===== src/rtl/paging_unit_if.sv =====
// paging_unit_if: core-side bus of the paging unit (special-register port, data/program translation channels, status).
// Ports (master = core, slave = paging_unit):
//   sr_ie/sr_sel/sr_in -> special-register write, sr_out <- combinational read of sr_sel
//   sup, pc_commit, irq_take -> core mode and control-flow events
//   d_req/d_we/d_vaddr -> data access, d_paddr/d_fault <- translated address and fault
//   p_req/p_vaddr -> fetch, p_paddr/p_fault <- translated address and fault
//   busy, fault_irq <- flush in progress, latched fault level
interface paging_unit_if #(
    parameter int VADDR_W = 16,
    parameter int PAGE_BITS = 4,
    parameter int PPN_W = 8
);
    localparam int PADDR_W = PPN_W + VADDR_W - PAGE_BITS;
    logic sr_ie;
    logic [15:0] sr_sel;
    logic [15:0] sr_in;
    logic [15:0] sr_out;
    logic sup;
    logic pc_commit;
    logic irq_take;
    logic d_req;
    logic d_we;
    logic [VADDR_W-1:0] d_vaddr;
    logic [PADDR_W-1:0] d_paddr;
    logic d_fault;
    logic p_req;
    logic [VADDR_W-1:0] p_vaddr;
    logic [PADDR_W-1:0] p_paddr;
    logic p_fault;
    logic busy;
    logic fault_irq;
    modport master (
        output sr_ie, sr_sel, sr_in, sup, pc_commit, irq_take, d_req, d_we, d_vaddr, p_req, p_vaddr,
        input sr_out, d_paddr, d_fault, p_paddr, p_fault, busy, fault_irq
    );
    modport slave (
        input sr_ie, sr_sel, sr_in, sup, pc_commit, irq_take, d_req, d_we, d_vaddr, p_req, p_vaddr,
        output sr_out, d_paddr, d_fault, p_paddr, p_fault, busy, fault_irq
    );
endinterface


===== src/rtl/paging_unit.sv =====
// paging_unit: translates data and program addresses through two page tables, latches faults, flushes tables in hardware.
// Ports:
//   clk - clock
//   rst - synchronous active-low reset (starts a table flush)
//   bus - paging_unit_if.slave: special-register access, data/program channels, busy and fault_irq
module paging_unit #(
    parameter int VADDR_W = 16,
    parameter int PAGE_BITS = 4,
    parameter int PPN_W = 8
) (
    input logic clk,
    input logic rst,
    paging_unit_if.slave bus
);
    localparam int ENTRIES = 2 ** PAGE_BITS;
    localparam int OFF_W = VADDR_W - PAGE_BITS;
    localparam int PADDR_W = PPN_W + OFF_W;
    typedef enum logic {IDLE, FLUSH} state_t;
    state_t state, state_d;
    logic [PAGE_BITS-1:0] cnt, cnt_d, idx, d_pg, p_pg;
    logic [ENTRIES-1:0] d_v, d_wp, p_v, p_wp;
    logic [PPN_W-1:0] d_ppn [ENTRIES];
    logic [PPN_W-1:0] p_ppn [ENTRIES];
    logic dpg, ppg, ppg_buf, fv, fw, fp, ovf;
    logic [1:0] sav;
    logic [VADDR_W-1:0] faddr;
    logic busy, wr, wr_ctrl, wr_fstat, sel_d, sel_p, unused;

    assign busy = state == FLUSH;
    assign wr = bus.sr_ie & bus.sup;
    assign wr_ctrl = wr && bus.sr_sel == 16'h0001;
    assign wr_fstat = wr && bus.sr_sel == 16'h0002;
    assign idx = bus.sr_sel[PAGE_BITS-1:0];
    assign sel_d = bus.sr_sel >= 16'h0100 && bus.sr_sel < 16'h0100 + 16'(ENTRIES);
    assign sel_p = bus.sr_sel >= 16'h0200 && bus.sr_sel < 16'h0200 + 16'(ENTRIES);
    assign unused = ^bus.sr_in;

    assign d_pg = bus.d_vaddr[VADDR_W-1 -: PAGE_BITS];
    assign p_pg = bus.p_vaddr[VADDR_W-1 -: PAGE_BITS];
    assign bus.d_paddr = dpg ? {d_ppn[d_pg], bus.d_vaddr[OFF_W-1:0]} : PADDR_W'(bus.d_vaddr);
    assign bus.p_paddr = ppg ? {p_ppn[p_pg], bus.p_vaddr[OFF_W-1:0]} : PADDR_W'(bus.p_vaddr);
    assign bus.d_fault = bus.d_req & dpg & ~busy & (~d_v[d_pg] | (bus.d_we & d_wp[d_pg]));
    assign bus.p_fault = bus.p_req & ppg & ~busy & ~p_v[p_pg];
    assign bus.busy = busy;
    assign bus.fault_irq = fv;

    assign bus.sr_out = bus.sr_sel == 16'h0001 ? {12'b0, ppg, busy, ppg_buf, dpg} :
                        bus.sr_sel == 16'h0002 ? {10'b0, sav, ovf, fp, fw, fv} :
                        bus.sr_sel == 16'h0003 ? 16'(faddr) :
                        sel_d ? {d_v[idx], d_wp[idx], 14'(d_ppn[idx])} :
                        sel_p ? {p_v[idx], p_wp[idx], 14'(p_ppn[idx])} : 16'h0000;

    always_ff @(posedge clk) begin
        if (!rst) begin
            state <= FLUSH;
            cnt <= '0;
        end else begin
            state <= state_d;
            cnt <= cnt_d;
        end
    end

    always_comb begin
        state_d = state;
        cnt_d = cnt;
        if (busy) begin
            cnt_d = cnt + 1'b1;
            if (&cnt) state_d = IDLE;
        end else if (wr_ctrl && bus.sr_in[2]) begin
            state_d = FLUSH;
            cnt_d = '0;
        end
    end

    // Table contents are not reset; the flush that follows reset invalidates them.
    always_ff @(posedge clk) begin
        if (busy) begin
            d_v[cnt] <= 1'b0;
            d_wp[cnt] <= 1'b0;
            p_v[cnt] <= 1'b0;
            p_wp[cnt] <= 1'b0;
        end else if (rst) begin
            if (wr && sel_d) begin
                d_v[idx] <= bus.sr_in[15];
                d_wp[idx] <= bus.sr_in[14];
                d_ppn[idx] <= bus.sr_in[PPN_W-1:0];
            end
            if (wr && sel_p) begin
                p_v[idx] <= bus.sr_in[15];
                p_wp[idx] <= bus.sr_in[14];
                p_ppn[idx] <= bus.sr_in[PPN_W-1:0];
            end
        end
    end

    // irq_take is applied last so it overrides a same-cycle CTRL write and pc_commit.
    always_ff @(posedge clk) begin
        if (!rst) begin
            {dpg, ppg, ppg_buf} <= '0;
            {ovf, fp, fw, fv} <= '0;
            sav <= '0;
            faddr <= '0;
        end else begin
            if (bus.pc_commit) ppg <= ppg_buf;
            if (wr_ctrl) begin
                dpg <= bus.sr_in[0];
                ppg_buf <= bus.sr_in[1];
            end
            if (bus.irq_take) begin
                sav <= {ppg, dpg};
                {dpg, ppg, ppg_buf} <= '0;
            end
            if (wr_fstat) {ovf, fp, fw, fv} <= '0;
            // A same-cycle FSTAT clear lets the new fault be recorded as the first one.
            if (bus.d_fault | bus.p_fault) begin
                if (fv & ~wr_fstat) ovf <= 1'b1;
                else begin
                    fv <= 1'b1;
                    fw <= bus.d_fault & bus.d_we;
                    fp <= ~bus.d_fault;
                    faddr <= bus.d_fault ? bus.d_vaddr : bus.p_vaddr;
                    ovf <= bus.d_fault & bus.p_fault;
                end
            end
        end
    end
endmodule

===== src/flat_wrapper.sv =====
// flat-port wrapper written by rule: the top's interface ports become plain ports
module paging_unit_flat 
#(
    parameter int VADDR_W = 16,
    parameter int PAGE_BITS = 4,
    parameter int PPN_W = 8
)
  (clk, rst, bus_sr_ie, bus_sr_sel, bus_sr_in, bus_sup, bus_pc_commit, bus_irq_take, bus_d_req, bus_d_we, bus_d_vaddr, bus_p_req, bus_p_vaddr, bus_sr_out, bus_d_paddr, bus_d_fault, bus_p_paddr, bus_p_fault, bus_busy, bus_fault_irq);
  paging_unit_if #(.VADDR_W(VADDR_W), .PAGE_BITS(PAGE_BITS), .PPN_W(PPN_W)) bus_i ();
  input logic clk;
  input logic rst;
  input wire logic [$bits(bus_i.sr_ie)-1:0] bus_sr_ie;
  input wire logic [$bits(bus_i.sr_sel)-1:0] bus_sr_sel;
  input wire logic [$bits(bus_i.sr_in)-1:0] bus_sr_in;
  input wire logic [$bits(bus_i.sup)-1:0] bus_sup;
  input wire logic [$bits(bus_i.pc_commit)-1:0] bus_pc_commit;
  input wire logic [$bits(bus_i.irq_take)-1:0] bus_irq_take;
  input wire logic [$bits(bus_i.d_req)-1:0] bus_d_req;
  input wire logic [$bits(bus_i.d_we)-1:0] bus_d_we;
  input wire logic [$bits(bus_i.d_vaddr)-1:0] bus_d_vaddr;
  input wire logic [$bits(bus_i.p_req)-1:0] bus_p_req;
  input wire logic [$bits(bus_i.p_vaddr)-1:0] bus_p_vaddr;
  output wire logic [$bits(bus_i.sr_out)-1:0] bus_sr_out;
  output wire logic [$bits(bus_i.d_paddr)-1:0] bus_d_paddr;
  output wire logic [$bits(bus_i.d_fault)-1:0] bus_d_fault;
  output wire logic [$bits(bus_i.p_paddr)-1:0] bus_p_paddr;
  output wire logic [$bits(bus_i.p_fault)-1:0] bus_p_fault;
  output wire logic [$bits(bus_i.busy)-1:0] bus_busy;
  output wire logic [$bits(bus_i.fault_irq)-1:0] bus_fault_irq;
  assign bus_i.sr_ie = bus_sr_ie;
  assign bus_i.sr_sel = bus_sr_sel;
  assign bus_i.sr_in = bus_sr_in;
  assign bus_i.sup = bus_sup;
  assign bus_i.pc_commit = bus_pc_commit;
  assign bus_i.irq_take = bus_irq_take;
  assign bus_i.d_req = bus_d_req;
  assign bus_i.d_we = bus_d_we;
  assign bus_i.d_vaddr = bus_d_vaddr;
  assign bus_i.p_req = bus_p_req;
  assign bus_i.p_vaddr = bus_p_vaddr;
  assign bus_sr_out = bus_i.sr_out;
  assign bus_d_paddr = bus_i.d_paddr;
  assign bus_d_fault = bus_i.d_fault;
  assign bus_p_paddr = bus_i.p_paddr;
  assign bus_p_fault = bus_i.p_fault;
  assign bus_busy = bus_i.busy;
  assign bus_fault_irq = bus_i.fault_irq;
  paging_unit #(.VADDR_W(VADDR_W), .PAGE_BITS(PAGE_BITS), .PPN_W(PPN_W)) u_core (.clk(clk), .rst(rst), .bus(bus_i));
endmodule

===== config.mk =====
export PLATFORM = ihp-sg13g2
export DESIGN_NAME = paging_unit_flat
export DESIGN_NICKNAME = d
export VERILOG_FILES = /design/src/rtl/paging_unit_if.sv /design/src/rtl/paging_unit.sv /design/src/flat_wrapper.sv
export SDC_FILE = /design/constraint.sdc
export NUM_CORES = 1
export LEC_CHECK = 0
export BUFFER_PORTS_ARGS = -buffer_cell sg13g2_buf_4
export CAP_MARGIN = 0
export CORE_AREA = 17 17 318 321
export DETAILED_ROUTE_END_ITERATION = 8
export DIE_AREA = 0 0 335 338
export PLACE_DENSITY_LB_ADDON = 0.08
export SLEW_MARGIN = 20
export SYNTH_ARGS = -nofsm -noshare
export SYNTH_HDL_FRONTEND = slang
export SYNTH_SLANG_ARGS = --single-unit

===== constraint.sdc =====
create_clock -name clk -period 5.32 [get_ports clk]
set_input_delay 1.064 -clock clk [delete_from_list [all_inputs] [get_ports clk]]
set_output_delay 1.064 -clock clk [all_outputs]
set_load 0.02 [all_outputs]

# Yosys cells after proc, flatten, opt, wreduce, memory -nomap -nowiden
# Memory sizes are Yosys's and may differ from the RTL's.
# Cells that the tools add are included.
dict set report word_totals {
  ram_bits 256
  input_bits 73
  wordCells 142
  ff_bits 94
  n_memories 2
}
# memory depth word_bits rd rd_ports_with_merged_regs wr line
set memory_table {}
lappend memory_table {u_core.d_ppn 16 8 2 0 1 paging_unit.sv:22} ;# logic [PPN_W-1:0] d_ppn [ENTRIES];
lappend memory_table {u_core.p_ppn 16 8 2 0 1 paging_unit.sv:23} ;# logic [PPN_W-1:0] p_ppn [ENTRIES];
dict set report op_classes {
  magnitude_cmp 10
  mux 67
  reduce_logical 19
  add_sub_neg 1
  n_eq_ne 3
  bitwise 25
}
# operator count
set op_table {}
lappend op_table {{2-to-1 mux 16 bit} 18}
lappend op_table {{bitwise AND 16 bit} 4}
lappend op_table {{bitwise mux 16 bit} 4}
lappend op_table {{2-to-1 mux 20 bit} 2}
lappend op_table {{equality test 16 x 2 -> 1 bit, second input constant} 2}
lappend op_table {{2-to-1 mux 1 bit} 32}
lappend op_table {{binary-select mux 1 bit (select 4 bit)} 7}
lappend op_table {{< comparator 4 x 5 -> 1 bit, second input constant} 4}
lappend op_table {{equality test 16 x 1 -> 1 bit, second input constant} 1}
lappend op_table {{greater-or-equal comparator 16 x 10 -> 1 bit, second input constant} 1}
lappend op_table {{greater-or-equal comparator 16 x 9 -> 1 bit, second input constant} 1}
lappend op_table {{< comparator 16 x 10 -> 1 bit, second input constant} 1}
lappend op_table {{< comparator 16 x 9 -> 1 bit, second input constant} 1}
lappend op_table {{inverter 16 bit} 1}
lappend op_table {{bitwise AND 1 bit} 11}
lappend op_table {{nonzero test 2 bit} 5}
lappend op_table {{logical AND 1 bit} 9}
lappend op_table {{demux 1 bit (select 4 bit)} 2}
lappend op_table {{greater-or-equal comparator 4 x 1 -> 1 bit, second input constant} 2}
lappend op_table {{2-to-1 mux 4 bit} 2}
lappend op_table {{inverter 1 bit} 7}
lappend op_table {{AND reduction 2 bit} 3}
lappend op_table {{adder 4 x 1 -> 4 bit, second input constant} 1}
lappend op_table {{AND reduction 4 bit} 1}
lappend op_table {{2 further kinds} 3}

# Longest topological paths before layout
# Gate-level depths: netlist of the first run.
dict set report logic_depth {
  ltp_word 8
  depth_mapped 13
  depth_no_buf 7
}

# Worst setup path after synthesis of the first run
# No wires, ideal clock.
dict set report synth_path {
  path_kind {input to output}
  start {in bus_sr_sel[0]}
  end {out bus_sr_out[1]}
  required_ps 4256
  setup_slack_ps 1998
  stages 6
  t_arrival_ps 2258
  n_path_buf 2
  cell_sequence {buf_4 > buf_1 > mux4_1 > mux4_1 > a22oi_1 > nand3_1}
}
dict set report synth_via {
  elab_chain_cells 7
  elab_cells_between_ends 16
  cone_classes {4 x order compare; 3 x eq/ne; 5 x mux; 2 x reduce/logical; 2 x memory}
}
# item line
set synth_rtl {}
lappend synth_rtl {{from (decl)} flat_wrapper.sv:13} ;# input wire logic [$bits(bus_i.sr_sel)-1:0] bus_sr_sel;
lappend synth_rtl {{greater-or-equal comparator 16 x 10 -> 1 bit / < comparator 16 x 10 -> 1 bit (equally long branches)} paging_unit.sv:35} ;# assign sel_p = bus.sr_sel >= 16'h0200 && bus.sr_sel < 16'h0200 + 16'(ENTRIES);
lappend synth_rtl {{logical AND 1 bit} paging_unit.sv:35}
lappend synth_rtl {{2-to-1 mux 16 bit} paging_unit.sv:51} ;# sel_p ? {p_v[idx], p_wp[idx], 14'(p_ppn[idx])} : 16'h0000;
lappend synth_rtl {{2-to-1 mux 16 bit} paging_unit.sv:50} ;# sel_d ? {d_v[idx], d_wp[idx], 14'(d_ppn[idx])} :
lappend synth_rtl {{2-to-1 mux 16 bit} paging_unit.sv:49} ;# bus.sr_sel == 16'h0003 ? 16'(faddr) :
lappend synth_rtl {{2-to-1 mux 16 bit} paging_unit.sv:48} ;# bus.sr_sel == 16'h0002 ? {10'b0, sav, ovf, fp, fw, fv} :
lappend synth_rtl {{2-to-1 mux 16 bit (*)} paging_unit.sv:47} ;# assign bus.sr_out = bus.sr_sel == 16'h0001 ? {12'b0, ppg, busy, ppg_buf, dpg} :
lappend synth_rtl {{to (decl)} flat_wrapper.sv:23} ;# output wire logic [$bits(bus_i.sr_out)-1:0] bus_sr_out;
# Every way passes the cells marked *; elsewhere a longest branch is shown, timed or not.

# Worst setup path in the final report of the first run
dict set report layout_path {
  start {in bus_sr_sel[0]}
  end {out bus_sr_out[4]}
}
# Same word-level chain as after synthesis.

==> results of run 1 <==
worst max-delay path, stage by stage:
cell and delay [ns]:
buf_4 0.09, buf_2 0.17, buf_1 0.33, buf_1 0.41, mux4_1 0.33, mux4_1 0.20, a22oi_1 0.09, nand2_1 0.13
buf_4 0.13
registers in the layout (all words and copies together), names as in the netlist:
signal                flops
u_core.d_ppn            128
u_core.p_ppn            128
u_core.d_v               16
u_core.d_wp              16
u_core.faddr             16
u_core.p_v               16
u_core.p_wp              16
u_core.cnt                4
u_core.sav                2
u_core.bus.busy           1
u_core.bus.fault_irq      1
u_core.dpg                1
u_core.fp                 1
u_core.fw                 1
u_core.ovf                1
u_core.ppg                1
u_core.ppg_buf            1
where the power goes:
part	total, W	switching, W	internal (W)
registers	0.00357	0.00000192	0.00357
logic	0.000362	0.000166	0.000195
clock network	0.00239	0.000832	0.00156
cells in the final DEF (no fill, tap or decap), types with 37 or more instances in the layout:
cell type	count
buf_4	126
and2_1	37
nor2_1	42
mux2_1	287
o21ai_1	71
tiehi	350
a22oi_1	70
inv_1	65
buf_1	156
buf_16	57
nand3_1	41
dfrbpq_1	350
nand2_1	84
mux4_1	176
synth_stat cells:
cell,n
nor4_1,1
inv_2,2
buf_2,43
a21o_1,2
a21oi_1,22
nand2_2,5
or2_1,15
or4_1,2
nor4_2,4
a221oi_1,18
mux4_1,176
buf_4,8
nor2_1,42
nor3_2,4
or3_1,2
dfrbpq_1,350
nand3b_1,1
a21oi_2,1
inv_1,65
and4_1,2
mux2_1,287
nand2b_1,31
and3_1,2
o21ai_1,71
buf_8,9
a22oi_1,70
nor3_1,6
tiehi,1
nand4_1,9
nand2_1,84
buf_1,150
nand3_1,41
nor2_2,1
nor2b_1,13
and2_1,37
routing by layer:
layer | vias to the layer above | routed length [um] | share of wire [%] | global-route usage, %
Metal5 | - | 69 | 0.080 | 0
Metal4 | 10 | 2020 | 2.3 | 0.226
Metal3 | 271 | 40200 | 47 | 16.5
Metal2 | 6455 | 43700 | 51 | 23.4
Metal1 | 6853 | - | - | -
through the flow:
step | cells | util [%] | worst slack [ns] | power (W)
global placement | 2000 | 44.0 | 1.28 | 0.00395
floorplan | 1926 | - | 2.00 | 0.00387
global route | 2058 | 46.9 | 1.15 | 0.00646
finish | 2058 | 46.9 | 1.30 | 0.00632
detailed placement | 2000 | 44.0 | 1.26 | 0.00396
CTS | 2058 | 46.9 | 1.26 | 0.00634
area by class of cell:
type	count	area [sq um]	area share, %
Clock inverter	1	7.26	0.0172
Clock buffer	57	2590	6.14
Multi-Input combinational cell	949	16500	39.1
Tie cell	350	2540	6.03
Inverter	67	368	0.875
Sequential cell	350	17100	40.7
Timing Repair Buffer	284	2980	7.08
kinds of logic (layout without fill, tap and decap cells):
group / Yosys count / in the layout
multiplexers: 463 / 463
other: 1 / 350
AO/OA/AOI/OAI: 184 / 184
flip-flops: 350 / 350
AND/OR/NAND/NOR: 302 / 302
buffers and inverters: 277 / 409
worst min-delay path by stage:
stage | end | from
2_1_floorplan | u_core.p_wp[13] | u_core.p_wp[13]
3_3_place_gp | u_core.p_wp[9] | u_core.p_wp[9]
3_5_place_dp | u_core.p_wp[9] | u_core.p_wp[9]
4_1_cts | u_core.p_wp[9] | u_core.p_wp[9]
5_1_grt | u_core.p_wp[5] | u_core.p_wp[5]
6_report | u_core.p_wp[1] | u_core.p_wp[1]
==> results.py, run 1 <==
metrics = {
    "synth": {
        "synth_cell_types": 35,
        "synth_comb_area_leader": "multiplexers",
        "synthSimpleGateAreaFrac_pct": 7.43,
        "synth_area_leaders": "dfrbpq_1 (48%), mux4_1 (19%), mux2_1 (15%), buf_1 (3.0%), a22oi_1 (2.1%)",
        "synth.mux.area_fraction_pct": 33.3,
        "syn_inst": 1577,
        "synth_xor_area_share_pct": 0,
        "syn_area_sq_um": 35800,
        "ys_ff_latch": 350,
        "yosysTopAreaCell": "dfrbpq_1",
        "synth_compound_area_share_pct": 5.32,
        "ys_warn_count": 1,
        "ys_seq_area_share_pct": 47.9,
        "synth_top_area_share_pct": 47.9,
        "syn_avg_cell_area_sq_um": 22.7,
    },
    "setup_path": {
        "critPathMaxFanout": 8,
        "worst_setup_path_end_kind": "output port",
        "r2r_slack_ns": 3.29,
        "rr_worst_depth": 5,
        "timing.rr.start": "u_core.bus.busy",
        "cp.required_ns": 4.26,
        "path_class": "in2out",
        "critPathLaunchType": "input pin",
        "crit_start": "bus_sr_sel[0]",
        "r2r_end": "u_core.d_ppn[7][4]",
        "worstPathArrival_ns": 2.95,
        "endpoint": "bus_sr_out[4]",
    },
    "clock_tree": {
        "hold_buffers": 0,
        "cts_resized": 0,
        "postCtsSetupBuffers": 0,
        "numCtsBuffers": 53,
        "cts_root_buf": "buf_16",
        "clk_latency_ns": 0.29,
        "cts_buffer_depth": 3,
        "clkTransAtPathRegs_ns": 0.02,
        "cts_tree": "done",
        "cts.sinks": 350,
        "htree_levels": 3,
    },
    "detailed_routing": {
        "ant_nets": 0,
        "drt_iter0_drc": 912,
        "wl_per_cell_um": 41.8,
        "wl_um": 85900,
        "viasPerCell": 6.60,
        "vias": 13600,
        "drc": 0,
        "drt_first_pass_iters": 7,
    },
    "power_and_ir_drop": {
        "power.leakage_nw": 3230,
        "irDropWorstVdd_mv": 7.83,
        "power.density_nw_per_um2": 150,
    },
    "layout": {
        "nFillCells": 5051,
        "area_delta_synth_final_pct": 17.6,
        "antenna_cells": 0,
        "layout-drive-gt1-share_pct": 9.86,
        "layout.nets": 2128,
        "stdcell_area_sq_um": 42100,
    },
    "floorplan": {
        "coreArea_sq_um": 89700,
        "ios": 133,
        "die_h_um": 338,
        "initial_core_util_pct": 39.9,
        "die_x_um": 335,
        "taps": 0,
        "rows": 79,
        "die-area_sq_um": 113000,
    },
    "sta": {
        "finalCriticalPeriod_ns": 4.02,
        "max_freq_ghz": 0.249,
        "skew_ns": 0.00690,
        "worst_slew_pin_slew_ns": 0.863,
        "slew_headroom_pct": 65.6,
        "fin_tns_setup_ns": 0,
        "layout_worst_path_cycle_share_pct": 75.5,
        "finalSetupViolations": 0,
        "maxSlewViolCount": 0,
        "finalHoldViolations": 0,
        "rsz0062_at_grt": "false",
        "drv_fanout": 0,
        "hold_slack_ns": 0.285,
    },
    "global_route": {
        "antenna_found_initial": 0,
        "grt_pass1_vias": 14500,
        "grt_overflow": 0,
        "grt_pass1_wl_um": 123000,
        "grt_start_max_net_pins": 9,
        "grt_util_all_layers_pct": 9.87,
    },
    "placement": {
        "port_buffers": 126,
        "post_dp_cell_area_sq_um": 39500,
        "dp_hpwl_um": 64600,
        "gp_congestion": 0.477,
    },
    "worst_hold_path": {
        "worstHoldPathType": "reg2reg",
        "hold_depth": 2,
    },
    "run": {
        "cap_violations": 0,
    },
    "status": {
        "status": "finished, final reports clean",
    },
}
Power figures use the tool's default switching activity.
==> inputs of run 2 (changes only) <==
==> constraint.sdc (replaced) <==
create_clock -name clk -period 3.6 [get_ports clk]
set_input_delay 0.72 -clock clk [delete_from_list [all_inputs] [get_ports clk]]
set_output_delay 0.72 -clock clk [all_outputs]
set_load 0.02 [all_outputs]
==> run 2 against run 1 <==
Against the previous run: worst hold slack about the same; core utilization increased by 0.32 points; worst setup slack got worse by 0.75 ns.
==> results.py, run 2 (same netlist as run 1, synthesis figures left out) <==
metrics = {
    "setup_path": {
        "critPathMaxFanout": 8,
        "worstPathArrival_ns": 2.32,
        "critPathMaxStageDelay_ns": 0.38,
        "slowest_stage": "a221oi_1",
        "worst_setup_path_end_kind": "output port",
        "path_class": "in2out",
        "cp.required_ns": 2.88,
        "critPathLaunchType": "input pin",
        "crit_top_cell": "buf_4",
        "crit_chain": "buf_4 > buf_1 > mux2_1 > a221oi_1 > or4_1 > nand2_1 > buf_4",
    },
    "placement": {
        "gp_congestion": 0.476,
        "port_buffers": 126,
        "dp_hpwl_um": 65300,
    },
    "clock_tree": {
        "cts_tree": "done",
        "clk_latency_ns": 0.29,
        "numCtsBuffers": 53,
        "clkTransAtPathRegs_ns": 0.03,
        "cts_resized": 0,
        "cts.sinks": 350,
        "hold_buffers": 0,
        "cts_root_buf": "buf_16",
        "postCtsSetupBuffers": 0,
        "cts_buffer_depth": 3,
        "htree_levels": 3,
    },
    "global_route": {
        "grt_start_max_net_pins": 9,
        "antenna_found_initial": 0,
        "metal3_usage_pct": 16.9,
        "grt_util_all_layers_pct": 9.86,
        "grt_overflow": 0,
        "grt-busiest-layer": "Metal2",
        "grt_pass1_vias": 14600,
        "grt_use_metal2_pct": 22.9,
        "metal4_usage_pct": 0.253,
        "grt_pass1_wl_um": 123000,
    },
    "detailed_routing": {
        "vias": 13700,
        "drt_iter0_drc": 750,
        "ant_nets": 0,
        "wl_um": 85800,
        "drt_first_pass_iters": 4,
        "wl_per_cell_um": 41.1,
        "drc": 0,
        "viasPerCell": 6.55,
    },
    "power_and_ir_drop": {
        "power.leakage_nw": 3210,
        "p_switching_w": 0.00148,
        "power.density_nw_per_um2": 220,
        "swShare_pct": 15.8,
        "power_w": 0.00934,
        "pwr-share-seq_pct": 56.4,
        "irDropWorstVdd_mv": 3.82,
        "p_int_w": 0.00786,
        "combPwrFrac_pct": 5.7,
        "p_clk_share_pct": 37.8,
    },
    "worst_hold_path": {
        "worstHoldPathType": "reg2reg",
    },
    "floorplan": {
        "die_x_um": 335,
        "die_h_um": 338,
        "coreArea_sq_um": 89700,
        "initial_core_util_pct": 39.9,
        "taps": 0,
        "ios": 133,
        "rows": 79,
        "die-area_sq_um": 113000,
    },
    "sta": {
        "skew_ns": 0.00567,
        "maxSlewViolCount": 0,
        "finalHoldViolations": 0,
        "fin_tns_setup_ns": 0,
        "finalCriticalPeriod_ns": 3.04,
        "drv_fanout": 0,
        "slew_headroom_pct": 76.4,
        "hold_slack_ns": 0.285,
        "layout_worst_path_cycle_share_pct": 84.6,
        "finalSetupViolations": 0,
        "rsz0062_at_grt": "false",
        "worst_slew_pin_slew_ns": 0.592,
        "max_freq_ghz": 0.328,
    },
    "layout": {
        "area_delta_synth_final_pct": 18.4,
        "layout-drive-gt1-share_pct": 11.1,
        "layout.nets": 2159,
        "final_cell_mix": "dfrbpq_1 (350), tiehi (350), mux2_1 (287), mux4_1 (176), buf_1 (158)",
        "top_regs": "u_core.d_ppn: 128 flops, u_core.p_ppn: 128 flops",
        "antenna_cells": 0,
    },
    "run": {
        "cap_violations": 0,
    },
    "status": {
        "status": "finished, final reports clean",
    },
}
## run 2: stage by stage
| step | setup WS (ns) | instance area, sq um | std cells | util (%) |
|---|---|---|---|---|
| 2_1_floorplan | 0.966 | 38300 | 1926 | - |
| 3_3_place_gp | 0.567 | 39800 | 2031 | 44.4 |
| 3_5_place_dp | 0.570 | 39800 | 2031 | 44.4 |
| 4_1_cts | 0.567 | 42400 | 2089 | 47.2 |
| 5_1_grt | 0.459 | 42400 | 2089 | 47.2 |
| 6_report | 0.556 | 42400 | 2089 | 47.2 |
## run 2: final timing paths
check             cells past startpoint         endpoint  slack, ns             from
hold reg to reg                       2  u_core.p_wp[11]       0.28  u_core.p_wp[11]
setup / recovery                      7      bus_d_fault       0.56  bus_d_vaddr[12]
setup reg to reg                     11   u_core.d_wp[8]       1.67  u_core.bus.busy
hold / removal                        2  u_core.p_wp[11]       0.28  u_core.p_wp[11]
## run 2: final cells by class
| type | instances | area [sq um] |
|---|---|---|
| clock inverters | 1 | 7.26 |
| clock buffers | 57 | 2590 |
| fillers | 5036 | 47300 |
| multi-input cells | 949 | 16500 |
| flip-flops and latches | 350 | 17100 |
| inverters | 67 | 368 |
| repair buffers | 315 | 3260 |
| tie cells | 350 | 2540 |
## run 2: layer usage
layer | vias to the layer above | share of wire, % | wire length [um]
Metal5 | - | 0.022 | 19
Metal1 | 6909 | - | -
Metal3 | 220 | 48 | 41000
Metal4 | 6 | 2.0 | 1750
Metal2 | 6541 | 50 | 43000
## run 2: power by group through the flow
stage / sequential (W) / combinational [W] / clock, W
6_report: 0.00527 / 0.000537 / 0.00353
5_1_grt: 0.00527 / 0.000571 / 0.00371
4_1_cts: 0.00527 / 0.000533 / 0.00355
3_5_place_dp: 0.00532 / 0.000532 / 0
3_3_place_gp: 0.00532 / 0.000532 / 0
2_1_floorplan: 0.00531 / 0.000399 / 0
## run 2: critical path: cells and delay by family
kind / cells / cell delay [ns]
AO/OA/AOI/OAI: 1 / 0.38
buffers and inverters: 3 / 0.53
multiplexers: 1 / 0.24
AND/OR/NAND/NOR: 2 / 0.45
==> inputs of run 3 (changes only) <==
==> constraint.sdc (replaced) <==
create_clock -name clk -period 3.1 [get_ports clk]
set_input_delay 0.62 -clock clk [delete_from_list [all_inputs] [get_ports clk]]
set_output_delay 0.62 -clock clk [all_outputs]
set_load 0.02 [all_outputs]
==> run 3 against run 2 <==
Against the previous run: non-clock buffer count rose by 6; critical path depth is the same; first-iteration DRC count decreased by 2.8%; clock skew rose by 0.0042 ns; sequential share of layout area fell by 0.12 points; die area is the same; count of clock-buffer cells in the layout stayed put; critical path type unchanged; largest power group unchanged.
==> results.py, run 3 (same netlist as run 1, synthesis figures left out) <==
metrics = {
    "placement": {
        "place_ws_ns": 0.330,
        "port_buffers": 126,
        "dp_hpwl_um": 64700,
        "gp_congestion": 0.470,
    },
    "layout": {
        "utilization_pct": 47.4,
        "antenna_cells": 0,
        "area_delta_synth_final_pct": 18.7,
        "layout.nets": 2165,
        "layout-drive-gt1-share_pct": 11.8,
        "nFillCells": 5029,
        "top_regs": "u_core.d_ppn: 128 flops, u_core.p_ppn: 128 flops",
        "final_cell_mix": "dfrbpq_1 (350), tiehi (350), mux2_1 (287), mux4_1 (176), buf_1 (149)",
    },
    "worst_hold_path": {
        "worstHoldPathType": "reg2reg",
    },
    "run": {
        "cap_violations": 0,
    },
    "clock_tree": {
        "hold_buffers": 0,
        "cts_tree": "done",
        "cts_buffer_depth": 3,
        "cts.sinks": 350,
        "cts_root_buf": "buf_16",
        "postCtsSetupBuffers": 0,
        "cts_resized": 0,
        "clk_latency_ns": 0.29,
        "numCtsBuffers": 53,
        "clkTransAtPathRegs_ns": 0.03,
        "htree_levels": 3,
    },
    "setup_path": {
        "crit_chain": "buf_4 > buf_1 > nand3_1 > nor3_1 > a22oi_1 > nand2_1 > buf_4",
        "worst_setup_path_end_kind": "output port",
        "path_class": "in2out",
        "cp_top_family": "simple AND/OR/NAND/NOR gates",
        "worst-path-buf-inv": 3,
        "critPathMaxFanout": 8,
        "endpoint": "bus_sr_out[5]",
        "crit_top_cell": "buf_4",
        "cp.depth": 7,
        "critPathMaxStageDelay_ns": 0.32,
        "cp.required_ns": 2.48,
        "rr_worst_depth": 11,
        "r2r_slack_ns": 1.07,
        "crit_start": "bus_sr_sel[0]",
        "slowest_stage": "nor3_1",
        "worstPathArrival_ns": 2.10,
        "critPathLaunchType": "input pin",
        "timing.rr.start": "u_core.bus.busy",
        "r2r_end": "u_core.d_v[0]",
    },
    "status": {
        "status": "finished, final reports clean",
    },
    "sta": {
        "layout_worst_path_cycle_share_pct": 87.6,
        "worst_slew_pin_slew_ns": 0.532,
        "finalHoldViolations": 0,
        "max_freq_ghz": 0.368,
        "rsz0062_at_grt": "false",
        "finalSetupViolations": 0,
        "maxSlewViolCount": 0,
        "slew_headroom_pct": 78.8,
        "hold_slack_ns": 0.284,
        "skew_ns": 0.00984,
        "finalCriticalPeriod_ns": 2.72,
        "fin_ws_ns": 0.383,
        "drv_fanout": 0,
        "fin_tns_setup_ns": 0,
    },
    "power_and_ir_drop": {
        "power.leakage_nw": 3210,
        "irDropWorstVdd_mv": 5.32,
        "power_w": 0.0108,
        "power.density_nw_per_um2": 255,
    },
    "detailed_routing": {
        "wl_um": 84900,
        "ant_nets": 0,
        "drt_iter0_drc": 729,
        "drt_first_pass_iters": 5,
        "wl_per_cell_um": 40.5,
        "vias": 13600,
        "viasPerCell": 6.49,
        "drc": 0,
    },
    "global_route": {
        "grt_pass1_wl_um": 122000,
        "grt_start_max_net_pins": 9,
        "antenna_found_initial": 0,
        "grt_util_all_layers_pct": 9.76,
        "grt_overflow": 0,
        "grt_pass1_vias": 14600,
    },
    "floorplan": {
        "rows": 79,
        "die-area_sq_um": 113000,
        "initial_core_util_pct": 39.9,
        "taps": 0,
        "die_x_um": 335,
        "ios": 133,
        "die_h_um": 338,
        "coreArea_sq_um": 89700,
    },
}
[run 3: changes by cell type in the layout (fill, tap and decap cells not counted), sizes merged]
cell	change
buf	+6
[run 3: worst min-delay path by stage]
stage	startpoint	endpoint	slack, ns	cells after the start
after floorplan	u_core.p_wp[13]	u_core.p_wp[13]	0.26	2
after global placement	u_core.p_wp[5]	u_core.p_wp[5]	0.28	2
after detailed placement	u_core.p_wp[8]	u_core.p_wp[8]	0.28	2
after CTS	u_core.p_wp[8]	u_core.p_wp[8]	0.28	2
after global routing	u_core.p_wp[8]	u_core.p_wp[8]	0.30	2
final	u_core.p_wp[8]	u_core.p_wp[8]	0.28	2
[run 3: metal layers]
layer,track usage (%),vias up,part of all wire (%),wire [um]
Metal1,-,6928,-,-
Metal2,22.7,6437,50,42600
Metal3,16.8,220,48,40700
Metal4,0.0716,2,1.9,1590
Metal5,0,-,0.020,17
[run 3: final cells by class]
| cell class | count | area [sq um] | area share (%) |
|---|---|---|---|
| flip-flops and latches | 350 | 17100 | 40.3 |
| repair buffers | 321 | 3380 | 7.96 |
| tie cells | 350 | 2540 | 5.98 |
| inverters | 67 | 368 | 0.866 |
| clock buffers | 57 | 2590 | 6.08 |
| clock inverters | 1 | 7.26 | 0.0171 |
| multi-input cells | 949 | 16500 | 38.8 |
[run 3: where the power goes]
group	switching (W)	total [W]	internal, W
Combinational	0.000285	0.000624	0.000339
Clock	0.00142	0.00409	0.00267
Sequential	0.00000330	0.00612	0.00612
Total	0.00170	0.0108	0.00913
[run 3: worst min-delay path, delay by kind of cell, from the launching register on]
kind,cells,cell delay [ns]
flops,1,0.17
simple gates,1,0.04
compound gates,1,0.04
[run 3: per-stage QoR]
stage / std cells / area, sq um
floorplan: 1926 / 38300
global placement: 2037 / 39900
detailed placement: 2037 / 39900
CTS: 2095 / 42500
global route: 2095 / 42500
finish: 2095 / 42500
